## config.mk

```make
export PLATFORM = asap7
export DESIGN_NAME = max_score_tracker
export DESIGN_NICKNAME = d
export VERILOG_FILES = /design/src/rtl/max_score_tracker.sv
export SDC_FILE = /design/constraint.sdc
export NUM_CORES = 1
export LEC_CHECK = 0
export BUFFER_PORTS_ARGS = -buffer_cell BUFx3_ASAP7_75t_R
export CORE_ASPECT_RATIO = 1.25
export CORE_UTILIZATION = 53
export CORNER = BC
export DETAILED_ROUTE_END_ITERATION = 10
export PLACE_DENSITY = 0.82
export SYNTH_ARGS = -nofsm -noshare
export SYNTH_HDL_FRONTEND = slang
export SYNTH_SLANG_ARGS = --single-unit
```

## constraint.sdc

```tcl
# times in ps, capacitances in fF
create_clock -name clk -period 280 [get_ports clk]
set_input_delay 14 -clock clk [delete_from_list [all_inputs] [get_ports clk]]
set_output_delay 14 -clock clk [all_outputs]
set_load 5 [all_outputs]
```

## src/rtl/max_score_tracker.sv

```systemverilog
// Folds one (score,row,col) candidate per cycle into a running best over a sweep.
// Latency: result valid 1 cycle after the last beat is accepted.
// Backpressure: result held in HOLD until res_ready; beats arriving there are dropped and flagged.
module max_score_tracker #(
  parameter int CNT_WIDTH      = 16,
  parameter int SCORE_WIDTH    = 16,
  parameter int ROW_BITS_WIDTH = 10,
  parameter int COL_BITS_WIDTH = 10
) (
  input  logic                      clk,
  input  logic                      rst,
  input  logic                      start,
  input  logic                      cand_valid,
  input  logic                      cand_last,
  input  logic [SCORE_WIDTH-1:0]    cand_score,
  input  logic [ROW_BITS_WIDTH-1:0] cand_row,
  input  logic [COL_BITS_WIDTH-1:0] cand_col,
  output logic                      busy,
  output logic                      cand_drop,
  output logic                      res_valid,
  input  logic                      res_ready,
  output logic [SCORE_WIDTH-1:0]    res_score,
  output logic [ROW_BITS_WIDTH-1:0] res_row,
  output logic [COL_BITS_WIDTH-1:0] res_col,
  output logic [CNT_WIDTH-1:0]      res_count
);

  typedef enum logic [1:0] {IDLE, TRACK, HOLD} state_t;

  typedef struct packed {
    logic [SCORE_WIDTH-1:0]    score;
    logic [ROW_BITS_WIDTH-1:0] row;
    logic [COL_BITS_WIDTH-1:0] col;
  } cell_t;

  state_t               state;
  cell_t                best;
  logic [CNT_WIDTH-1:0] count;

  always_ff @(posedge clk) begin
    if (rst) begin
      state     <= IDLE;
      busy      <= 1'b0;
      cand_drop <= 1'b0;
      res_valid <= 1'b0;
      best      <= '0;
      count     <= '0;
    end else begin
      cand_drop <= 1'b0;
      case (state)
        IDLE: begin
          if (cand_valid) cand_drop <= 1'b1;
          if (start) begin
            state <= TRACK;
            busy  <= 1'b1;
            best  <= '0;
            count <= '0;
          end
        end
        TRACK: begin
          // A restart discards any beat presented in the same cycle.
          if (start) begin
            best  <= '0;
            count <= '0;
          end else if (cand_valid) begin
            if (count != {CNT_WIDTH{1'b1}}) count <= count + 1'b1;
            // Strict compare: ties keep the earlier (lower-index) candidate.
            if (cand_score > best.score) best <= '{cand_score, cand_row, cand_col};
            if (cand_last) begin
              state     <= HOLD;
              res_valid <= 1'b1;
            end
          end
        end
        HOLD: begin
          if (cand_valid) cand_drop <= 1'b1;
          if (res_ready) begin
            state     <= IDLE;
            busy      <= 1'b0;
            res_valid <= 1'b0;
          end
        end
        default: begin
          state     <= IDLE;
          busy      <= 1'b0;
          res_valid <= 1'b0;
        end
      endcase
    end
  end

  assign res_score = best.score;
  assign res_row   = best.row;
  assign res_col   = best.col;
  assign res_count = count;

endmodule

```

# Word level (Yosys, flattened, before mapping)
# Index checks and enable logic that the tools add are counted.
# totals
wordCells	57
regBits	57
# classes
n_bitwise	3
n_eq_ne	11
mux	24
add_sub_neg	1
order_cmp	1
reduce_logical	9
# op_table
op	count
$mux 36	4
$pmux 36 s2	1
$mux 16	4
$pmux 16 s2	1
$add 16x1->16 const B	1
$gt 16x16->1	1
$ne 16x16->1 const B	1
$mux 2	5
$ne 2x2->1 const B	5
$reduce_and 5->1	2
$ne 3x3->1 const B	3
$reduce_and 4->1	2
$mux 1	6
$pmux 1 s3	2
$pmux 2 s3	1
$reduce_or 2->1	2
$not 1->1	3
$reduce_and 3->1	1
$eq 2x1->1 const B	1
$eq 2x2->1 const B	1
$logic_not 2->1	1
$reduce_bool 2->1	1

# Longest topological paths before layout
# Gate-level depths: netlist of run 1.
# logic_depth
depth_word	5
mapped_depth	8
ltp_nobuf	6

# Worst setup path after synthesis of run 1
# OpenSTA, ideal clock, no wires.
# synth_path
kind	reg2reg
from	reg count[0], in the netlist res_count[0]
to	reg count[14], in the netlist res_count[14]
setup_time_ps	10.1
path_stages_with_launch	9
t_required_ps	269.9
period_less_slack_ps	237.8
t_arrival_ps	227.7
slack_ps	42.2
cell_sequence	DFFHQNx1 > OR4x2 > OR5x1 > BUFx6f > NOR3x2 > AO211x2 > BUFx6f > OAI21x1 > OA211x2
# synth_via
elab_chain_cells	5
# synth_rtl
element	line_no	source
start: declaration	38	logic [CNT_WIDTH-1:0] count;
start signal: assignment	66	if (count != {CNT_WIDTH{1'b1}}) count <= count + 1'b1;
$add 16x1->16	66	
$mux 16	66	
$mux 16	65	end else if (cand_valid) begin
$mux 16	62	if (start) begin
$pmux 16 s2	50	case (state)
# Several ways; a longest one is shown, not always the timed one. The select of a mux whose other input is x is not followed.
# A chain may end at the register's enable or synchronous reset.

# Worst setup path after layout of run 1
# layout_path
from	reg best (netlist bit res_score[14])
to	reg best (netlist bit res_col[2])
# layout_via
elab_chain_cells	3
# layout_rtl
element	line_no	source
start: declaration	37	cell_t best;
start signal: assignment	68	if (cand_score > best.score) best <= '{cand_score, cand_row, cand_col};
$gt 16x16->1	68	
$ne 3x3->1 (no source line)	n/a	
$reduce_and 4->1 (no source line)	n/a	
# Every way passes these cells.

==> qor.json, run 1 <==
{
  "layout_common_cells": "114 x BUFx2, 101 x BUFx3, 62 x INVx1, 57 x DFFHQNx1, 37 x AO32x1",
  "final_hold_viol_count": 0,
  "route.detailed.drc": 0,
  "gpl.final_weighted_congestion": 0.557,
  "drt_wl_total_mm": 1.04,
  "powerDensity_mw_per_mm2": 11800,
  "total_internal_power_mw": 0.524,
  "rsz0062_at_grt": "false",
  "cts_root_buf": "BUFx2",
  "setup_viol_count_final": 0,
  "gr-max-usage-layer": "M3",
  "clk_pin_slew_worst_paths_ps": 22,
  "std_cell_rows": 36,
  "post_route_cells_drive_above_1_share_pct": 52.1,
  "critPathMaxStageDelay_ps": 51,
  "synthesis.area_um2": 41.3,
  "grt_util_m3_pct": 23.2,
  "crit_path_max_fanout": 36,
  "crit_path_cell_trace": "XOR2x2 > AND4x1 > AND3x1 > OA21x2 > OA211x2 > AO32x1 > BUFx2",
  "min-delay-path-class": "input port to flop",
  "final.setup.worst_slack_ps": 18.8,
  "element_type_at_the_critical_path_end": "flop",
  "floorplan.core_area_um2": 76.1,
  "final_net_count": 557,
  "drt_pre_antenna_iters": 4,
  "num-fill-cells": 360,
  "critPathKind": "flop to flop",
  "groute.layer.m4.usage_pct": 5.47,
  "die_height_um": 11.9,
  "m2_track_demand_over_resource_pct": 18.2,
  "multi_input_comb_area_um2": 20.3,
  "type_of_element_launching_the_critical_path": "flop",
  "tritoncts_clock_tree": "done",
  "antenna_cells_inserted": 0,
  "cts-resized-gates": 0,
  "synthCells": 318,
  "ff_latch_area_um2": 16.6,
  "clock_latency_ps": 46,
  "critPathSlowestCell": "OA211x2",
  "synth.avg_cell_area_um2": 0.130,
  "grt_pass1_vias": 3590,
  "drtIter0Drc": 89,
  "route.antenna.remaining_nets": 0,
  "groute.usage.overall_pct": 10.5,
  "period_needed_ps": 261,
  "achievable-frequency_ghz": 3.83,
  "grt_start_max_net_pins": 45,
  "maxSlewViolCount": 0,
  "synth_seq_area_share_pct": 40.2,
  "netSwitchingFraction_pct": 25.7,
  "buffer_depth_of_the_longest_clock_path": 2,
  "clock_power_share_pct": 36.4,
  "routed-via-count": 3845,
  "power.net_switching_mw": 0.181,
  "die_x_um": 9.90,
  "accumulated_negative_setup_slack_ps": 0,
  "placement.io_buffers": 96,
  "yosys.cell_types.count": 35,
  "grt.overflow.total": 0,
  "initial_utilization_pct": 54.3,
  "max_cap_violations": 0,
  "grt_first_pass_wirelength_mm": 1.55,
  "critPathArrivalTime_ps": 301,
  "cts-hold-fix-buffers": 85,
  "seqPwrFrac_pct": 45.0,
  "area_growth_pct": 44.7,
  "h_tree_depth": 3,
  "cts_sinks": 57,
  "yosys_warnings": 1,
  "cts_post_setup_buffers_inserted": 0,
  "syn_nets": 360,
  "mostFrequentLayoutCell": "BUFx2",
  "routed_wire_length_per_instance_um": 1.75,
  "post_drt_via_cell_ratio": 6.49,
  "irDropWorstVdd_v": 0.00277,
  "dp_hpwl_um": 630,
  "tightest_slew_ps": 87.6,
  "ys_seq_elements": 57,
  "cellLeakagePower_nw": 39.3,
  "fin_crit_sh_pct": 93.3,
  "pin_count": 97,
  "status": "finished clean",
  "worst_ep_required_time_ps": 320,
  "timing.clock.skew_ps": 3.41,
  "number_of_clock_buffers_inserted_by_tritoncts": 9,
  "fp.dieArea_um2": 118,
  "comb_power_share_pct": 18.6,
  "max-slew-margin-rel_pct": 72.6,
  "preCtsSetupSlack_ps": 30.0
}
[power groups by stage]
stage               combinational [mW]  clock (mW)  sequential, mW
detailed placement              0.0981           0           0.329
finish                           0.132       0.257           0.317
global placement                0.0974           0           0.329
CTS                              0.124       0.255           0.317
floorplan                       0.0662           0           0.329
global route                     0.136       0.268           0.317
[registers in the layout, indices dropped and copies added, names as in the netlist]
name,cells
res_valid,1
busy,1
res_row,10
res_score,16
res_col,10
state,2
cand_drop,1
res_count,16
[through the flow]
| step | hold WS (ps) | power (mW) | cell area (um^2) | instances | utilization [%] |
|---|---|---|---|---|---|
| CTS | 0.0185 | 0.696 | 58.5 | 574 | 76.9 |
| global route | -0.0731 | 0.721 | 59.9 | 592 | 78.6 |
| global placement | 27.5 | 0.427 | 50.6 | 473 | 66.5 |
| finish | 3.10 | 0.706 | 59.9 | 592 | 78.6 |
| detailed placement | 27.7 | 0.428 | 50.6 | 473 | 66.5 |
| floorplan | 14.0 | 0.395 | 41.3 | 318 | - |
[metal layers]
metal | vias to the layer above | routed length (um)
M1 | 1522 | -
M2 | 2003 | 312
M3 | 251 | 563
M4 | 69 | 105
M5 | 0 | 53
M6 | 0 | 0
M7 | - | 0
[synth_stat cells, drive strengths merged]
cell / number / share of area, %
NAND3: 3 / 1.2
OAI21: 9 / 2.5
NAND2: 13 / 2.8
INV: 62 / 6.6
OR4: 6 / 1.6
OR5: 1 / 0.28
OR2: 8 / 2.0
MAJ: 2 / 0.63
AO33: 1 / 0.35
AO22: 2 / 0.63
OA21: 6 / 1.5
XOR2: 11 / 4.3
AO211: 2 / 1.1
NOR3: 1 / 0.71
AO32: 37 / 10
AND2: 5 / 1.1
AND5: 1 / 0.28
AO221: 2 / 0.71
XNOR2: 1 / 0.39
OR3: 13 / 2.8
AO21: 19 / 4.0
AND3: 6 / 1.3
OA211: 9 / 2.5
AND4: 7 / 1.7
BUF: 18 / 4.1
NOR2: 2 / 0.42
AOI21: 14 / 3.9
DFFHQN: 57 / 40
[final timing paths]
| kind | endpoint | start | cells past startpoint | slack, ps |
|---|---|---|---|---|
| setup / recovery | res_col[2] | res_score[14] | 7 | 19 |
| hold / removal | res_score[9] | cand_score[9] | 4 | 3 |
| setup reg to reg | res_col[2] | res_score[14] | 7 | 19 |
| hold reg to reg | res_col[7] | res_col[7] | 2 | 46 |
[critical path, delay by kind of cell (launching register included)]
family                    cells  cell delay (ps)
AOI/OAI and AO/OA             3              100
DFF                           1               47
xor gates and xnor gates      1               30
buffers and inverters         1               14
and+or+nand+nor               2               59
[cell type report]
type | instances | area share [%]
Clock buffer | 16 | 2.90
Inverter | 62 | 4.53
Multi-Input combinational cell | 181 | 34.0
Sequential cell | 57 | 27.8
Tap cell | 72 | 3.51
Timing Repair Buffer | 204 | 27.3
[cells by family (layout without fill, tap and decap cells)]
logic type | after synthesis | after routing | share of synthesized area [%]
compound gates | 101 | 101 | 27.8
flops | 57 | 57 | 40.2
fa+ha+maj | 2 | 2 | 0.635
xor+xnor | 12 | 12 | 4.65
simple gates | 66 | 66 | 16.1
buf+inv | 80 | 282 | 10.6
Power figures use the tool's default switching activity.
==> inputs of run 2 (changes only) <==
--- a/config.mk
+++ b/config.mk
@@ -6,11 +6,13 @@
 export NUM_CORES = 1
 export LEC_CHECK = 0
 export BUFFER_PORTS_ARGS = -buffer_cell BUFx3_ASAP7_75t_R
+export CELL_PAD_IN_SITES_DETAIL_PLACEMENT = 1
+export CELL_PAD_IN_SITES_GLOBAL_PLACEMENT = 1
 export CORE_ASPECT_RATIO = 1.25
-export CORE_UTILIZATION = 53
+export CORE_UTILIZATION = 40
 export CORNER = BC
 export DETAILED_ROUTE_END_ITERATION = 10
-export PLACE_DENSITY = 0.82
+export PLACE_DENSITY_LB_ADDON = 0.1
 export SYNTH_ARGS = -nofsm -noshare
 export SYNTH_HDL_FRONTEND = slang
 export SYNTH_SLANG_ARGS = --single-unit
==> run 2 against run 1 <==
Net effect:
- clock skew is 0.91 ps lower
- largest power group unchanged
- setup slack better by 6.4 ps
- global-route usage is 1.6 points lower
- first-iteration DRC count is 16% higher
- critical path type unchanged
- flip-flop and latch count stayed put
- cell count is 1.4% lower
- sequential share of layout area is 0.38 points higher
- via count is 3.8% lower
- highest routed layer unchanged
- fmax is 2.5% higher
==> qor.json, run 2 (synthesis gave the netlist of run 1 again) <==
{
  "period_needed_ps": 255,
  "rsz0062_at_grt": "false",
  "layout_common_cells": "101 x BUFx3, 85 x BUFx2, 62 x INVx1, 57 x DFFHQNx1, 37 x AO32x1",
  "type_of_element_launching_the_critical_path": "flop",
  "area_growth_pct": 42.8,
  "worstReg2RegStart": "res_count[1]",
  "crit_path_max_fanout": 13,
  "max-slew-margin-rel_pct": 71.5,
  "placement.io_buffers": 96,
  "timing.clock.skew_ps": 2.50,
  "tritoncts_clock_tree": "done",
  "grt.overflow.total": 0,
  "die_x_um": 11.1,
  "achievable-frequency_ghz": 3.93,
  "critPathArrivalTime_ps": 290,
  "grt_first_pass_wirelength_mm": 1.70,
  "irDropWorstVdd_v": 0.00533,
  "die_height_um": 13.4,
  "instances_no_fill": 584,
  "drtIter0Drc": 103,
  "dp_hpwl_um": 687,
  "antenna_cells_inserted": 0,
  "placement.cell_area_um2": 50.9,
  "groute.usage.overall_pct": 8.95,
  "setup_viol_count_final": 0,
  "r2r_setup_slack_ps": 25,
  "fp.dieArea_um2": 148,
  "max_cap_violations": 0,
  "element_type_at_the_critical_path_end": "flop",
  "grt_pass1_vias": 3774,
  "std_cell_rows": 41,
  "m2_length_um": 352,
  "pin_count": 97,
  "report.power.total_mw": 0.731,
  "post_drt_via_cell_ratio": 6.33,
  "clock_latency_ps": 46,
  "cts_sinks": 57,
  "post_route_cells_drive_above_1_share_pct": 50.4,
  "critical_path.endpoint": "res_count[8]",
  "cts_post_setup_buffers_inserted": 0,
  "h_tree_depth": 3,
  "layout.cell_area.non_filler_um2": 59.0,
  "critical_path.startpoint": "res_count[1]",
  "grt_start_max_net_pins": 45,
  "worst_ep_required_time_ps": 315,
  "status": "finished clean",
  "critPathKind": "flop to flop",
  "route.m4.wl_um": 89,
  "cellLeakagePower_nw": 38.8,
  "gpl.final_weighted_congestion": 0.528,
  "wl_m3_um": 572,
  "routed-via-count": 3698,
  "tightest_slew_ps": 91.4,
  "clk_pin_slew_worst_paths_ps": 17,
  "min-delay-path-class": "input port to flop",
  "route.antenna.remaining_nets": 0,
  "powerDensity_mw_per_mm2": 12400,
  "timing.rr.end": "res_count[8]",
  "final_hold_viol_count": 0,
  "mostFrequentLayoutCell": "BUFx3",
  "maxSlewViolCount": 0,
  "finalHoldWorstSlack_ps": 0.914,
  "floorplan.core_area_um2": 99.8,
  "buffer_depth_of_the_longest_clock_path": 2,
  "initial_utilization_pct": 41.4,
  "final_net_count": 539,
  "route.detailed.drc": 0,
  "worst_r2r_path_depth": 6,
  "fin_crit_sh_pct": 91.0,
  "drt_pre_antenna_iters": 4,
  "cts_root_buf": "BUFx4",
  "routed_wire_length_per_instance_um": 1.85,
  "accumulated_negative_setup_slack_ps": 0,
  "drt_wl_total_mm": 1.08,
  "place_inst": 483,
  "number_of_clock_buffers_inserted_by_tritoncts": 9
}
-- run 2: cell count changes in the layout (fill, tap and decap cells not counted) --
cell	previous run	this run
INVx3	0	3
BUFx4f	2	1
BUFx2	114	85
BUFx4	0	9
-- run 2: layout make-up --
class / count / area (um^2)
fill: 783 / 40.8
tap: 82 / 2.39
clock inverter: 3 / 0.219
sequential: 57 / 16.6
timing repair buffer: 186 / 15.0
multi-input combinational: 181 / 20.3
inverter: 62 / 2.71
clock buffer: 13 / 1.74
-- run 2: layer usage --
layer / part of all wire [%] / vias to the layer above / track usage (%)
M7: 0 / - / 0
M6: 0 / 0 / 0
M5: 6.3 / 0 / 3.99
M4: 8.2 / 70 / 4.07
M3: 53 / 174 / 19.6
M2: 33 / 1968 / 15.9
M1: - / 1486 / -
-- run 2: timing repair --
action / CTS / global route
setup endpoints to repair: 0 / 0
gates resized for setup: 0 / 0
hold buffers: 82 / 3
hold endpoints to repair: 52 / 3
-- run 2: metrics by stage --
| stage | utilization (%) | setup WS [ps] |
|---|---|---|
| after detailed placement | 51.0 | 25.7 |
| after CTS | 58.9 | 25.0 |
| after global placement | 51.0 | 30.0 |
| after floorplan | - | 42.2 |
| after global routing | 59.2 | 18.8 |
| final | 59.2 | 25.2 |
-- run 2: worst min path at each step --
stage	start	to	cells after the start
2_1_floorplan	cand_valid	cand_drop	1
3_3_place_gp	cand_col[9]	res_col[9]	2
3_5_place_dp	cand_col[3]	res_col[3]	2
4_1_cts	cand_col[9]	res_col[9]	4
5_1_grt	cand_row[5]	res_row[5]	4
6_report	cand_row[5]	res_row[5]	4
-- run 2: critical path, stage by stage (launching register included) --
cell and delay [ps]:
DFFHQNx1 47, OR4x2 43, OR5x1 57, OR2x6 32, OA21x2 30, AO21x1 23, AOI21x1 8
-- run 2: power breakdown --
group,internal [mW],total (mW),switching (mW)
registers,0.315,0.319,0.00394
logic,0.0670,0.126,0.0589
clock network,0.162,0.286,0.124
total,0.544,0.731,0.187
==> inputs of run 3 (changes only) <==
--- a/config.mk
+++ b/config.mk
@@ -12,6 +12,7 @@
 export CORE_UTILIZATION = 40
 export CORNER = BC
 export DETAILED_ROUTE_END_ITERATION = 10
+export HOLD_SLACK_MARGIN = 6.0
 export PLACE_DENSITY_LB_ADDON = 0.1
 export SYNTH_ARGS = -nofsm -noshare
 export SYNTH_HDL_FRONTEND = slang
==> constraint.sdc (replaced) <==
# times in ps, capacitances in fF
create_clock -name clk -period 250 [get_ports clk]
set_input_delay 12.5 -clock clk [delete_from_list [all_inputs] [get_ports clk]]
set_output_delay 12.5 -clock clk [all_outputs]
set_load 5 [all_outputs]
==> run 3 against run 2 <==
Net effect:
- utilization rose by 3.3 points
- clock skew rose by 0.49 ps
- flip-flop and latch count did not move
- register-to-register slack got worse by 20 ps
- largest power group unchanged
- total power rose by 14%
- count of clock-buffer cells in the layout did not move
- combinational power rose by 17%
==> qor.json, run 3 (synthesis gave the netlist of run 1 again) <==
{
  "status": "finished clean",
  "num-fill-cells": 838,
  "m2_length_um": 399,
  "final_hold_viol_count": 0,
  "min-delay-path-class": "input port to flop",
  "max_cap_violations": 0,
  "area_growth_pct": 50.7,
  "grt_start_max_net_pins": 45,
  "routed-via-count": 3898,
  "fp.dieArea_um2": 148,
  "groute.usage.overall_pct": 9.60,
  "cts_sinks": 57,
  "max-slew-margin-rel_pct": 72.8,
  "dp_hpwl_um": 703,
  "uppermost_metal_layer_occupied_by_signal_nets": "M5",
  "core_utilization_of_the_finished_layout_pct": 62.4,
  "worst_ep_required_time_ps": 294,
  "layout_common_cells": "124 x BUFx2, 106 x BUFx3, 62 x INVx1, 57 x DFFHQNx1, 37 x AO32x1",
  "element_type_at_the_critical_path_end": "flop",
  "irDropWorstVdd_v": 0.00520,
  "number_of_clock_buffers_inserted_by_tritoncts": 9,
  "grt_first_pass_wirelength_mm": 1.82,
  "cts_root_buf": "BUFx4",
  "clock_power_share_pct": 39.3,
  "clock_latency_ps": 46,
  "seqPwrFrac_pct": 42.9,
  "tritoncts_clock_tree": "done",
  "pin_count": 97,
  "type_of_element_launching_the_critical_path": "flop",
  "total_internal_power_mw": 0.618,
  "route.m4.wl_um": 85,
  "fin_crit_sh_pct": 98.1,
  "buffer_depth_of_the_longest_clock_path": 2,
  "clk_pin_slew_worst_paths_ps": 17,
  "layout.cell_area.non_filler_um2": 62.3,
  "antenna_cells_inserted": 0,
  "r2r_setup_slack_ps": 5,
  "die_height_um": 13.4,
  "tightest_slew_ps": 87.0,
  "drt_pre_antenna_iters": 4,
  "instances_no_fill": 627,
  "rsz0062_at_grt": "false",
  "post_drt_via_cell_ratio": 6.22,
  "powerDensity_mw_per_mm2": 13300,
  "initial_utilization_pct": 41.4,
  "critPathArrivalTime_ps": 290,
  "routed_wire_length_per_instance_um": 1.92,
  "floorplan.core_area_um2": 99.8,
  "maxSlewViolCount": 0,
  "placement.io_buffers": 96,
  "cts-resized-gates": 0,
  "drtIter0Drc": 84,
  "drt_wl_total_mm": 1.21,
  "route.antenna.remaining_nets": 0,
  "timing.clock.skew_ps": 2.98,
  "final_net_count": 582,
  "wl_m3_um": 658,
  "final.setup.worst_slack_ps": 4.80,
  "die_x_um": 11.1,
  "comb_power_share_pct": 17.8,
  "report.power.total_mw": 0.832,
  "cellLeakagePower_nw": 42.0,
  "crit_path_max_fanout": 27,
  "finalHoldWorstSlack_ps": 7.58,
  "post_route_cells_drive_above_1_share_pct": 54.3,
  "std_cell_rows": 41,
  "achievable-frequency_ghz": 4.08,
  "critPathKind": "flop to flop",
  "gpl.final_weighted_congestion": 0.530,
  "preCtsSetupSlack_ps": 17.8,
  "period_needed_ps": 245,
  "grt.overflow.total": 0,
  "setup_viol_count_final": 0,
  "mostFrequentLayoutCell": "BUFx2",
  "grt_pass1_vias": 3938,
  "route.detailed.drc": 0,
  "place_inst": 487,
  "netSwitchingFraction_pct": 25.7,
  "h_tree_depth": 3,
  "placement.cell_area_um2": 51.2,
  "accumulated_negative_setup_slack_ps": 0,
  "power.net_switching_mw": 0.214
}
## run 3: changes by cell type in the layout (fill, tap and decap cells not counted), sizes merged
cell / before / now
BUF: 199 / 242
## run 3: per-layer routing
| layer | global-route usage, % | up-vias |
|---|---|---|
| M5 | 4.22 | 0 |
| M1 | - | 1572 |
| M7 | 0 | - |
| M4 | 3.66 | 71 |
| M2 | 17.5 | 2061 |
| M6 | 0 | 0 |
| M3 | 21.2 | 194 |
## run 3: cell type report
cell class,count,area [um^2],area share [%]
clock inverters,3,0.219,0.351
repair buffers,229,18.2,29.3
clock buffers,13,1.78,2.86
well taps,82,2.39,3.84
inverters,62,2.71,4.35
multi-input cells,181,20.3,32.6
flip-flops and latches,57,16.6,26.7
## run 3: what timing repair did
action,CTS,global route
setup buffers,0,1
hold buffers,102,21
endpoints found under the hold margin,53,19
endpoints found under the setup margin,0,1
## run 3: final timing paths
| check | end | cells after the start | start |
|---|---|---|---|
| max | res_row[6] | 8 | res_score[14] |
| min | res_valid | 5 | rst |
| max reg2reg | res_row[6] | 8 | res_score[14] |
| min reg2reg | res_count[5] | 2 | res_count[5] |
## run 3: power groups by stage
| stage | Clock, mW | Combinational (mW) | Sequential [mW] |
|---|---|---|---|
| after global routing | 0.341 | 0.154 | 0.357 |
| final | 0.327 | 0.148 | 0.357 |
| after global placement | 0 | 0.111 | 0.369 |
| after CTS | 0.328 | 0.140 | 0.357 |
| after floorplan | 0 | 0.0742 | 0.369 |
| after detailed placement | 0 | 0.111 | 0.369 |
## run 3: critical path: stages, from the launching register on
cell and delay, ps:
DFFHQNx1 45, XOR2x2 30, AND4x1 30, AND3x1 29, OAI21x1 11, AO21x1 19, BUFx3 25, AO32x1 31
BUFx2 14
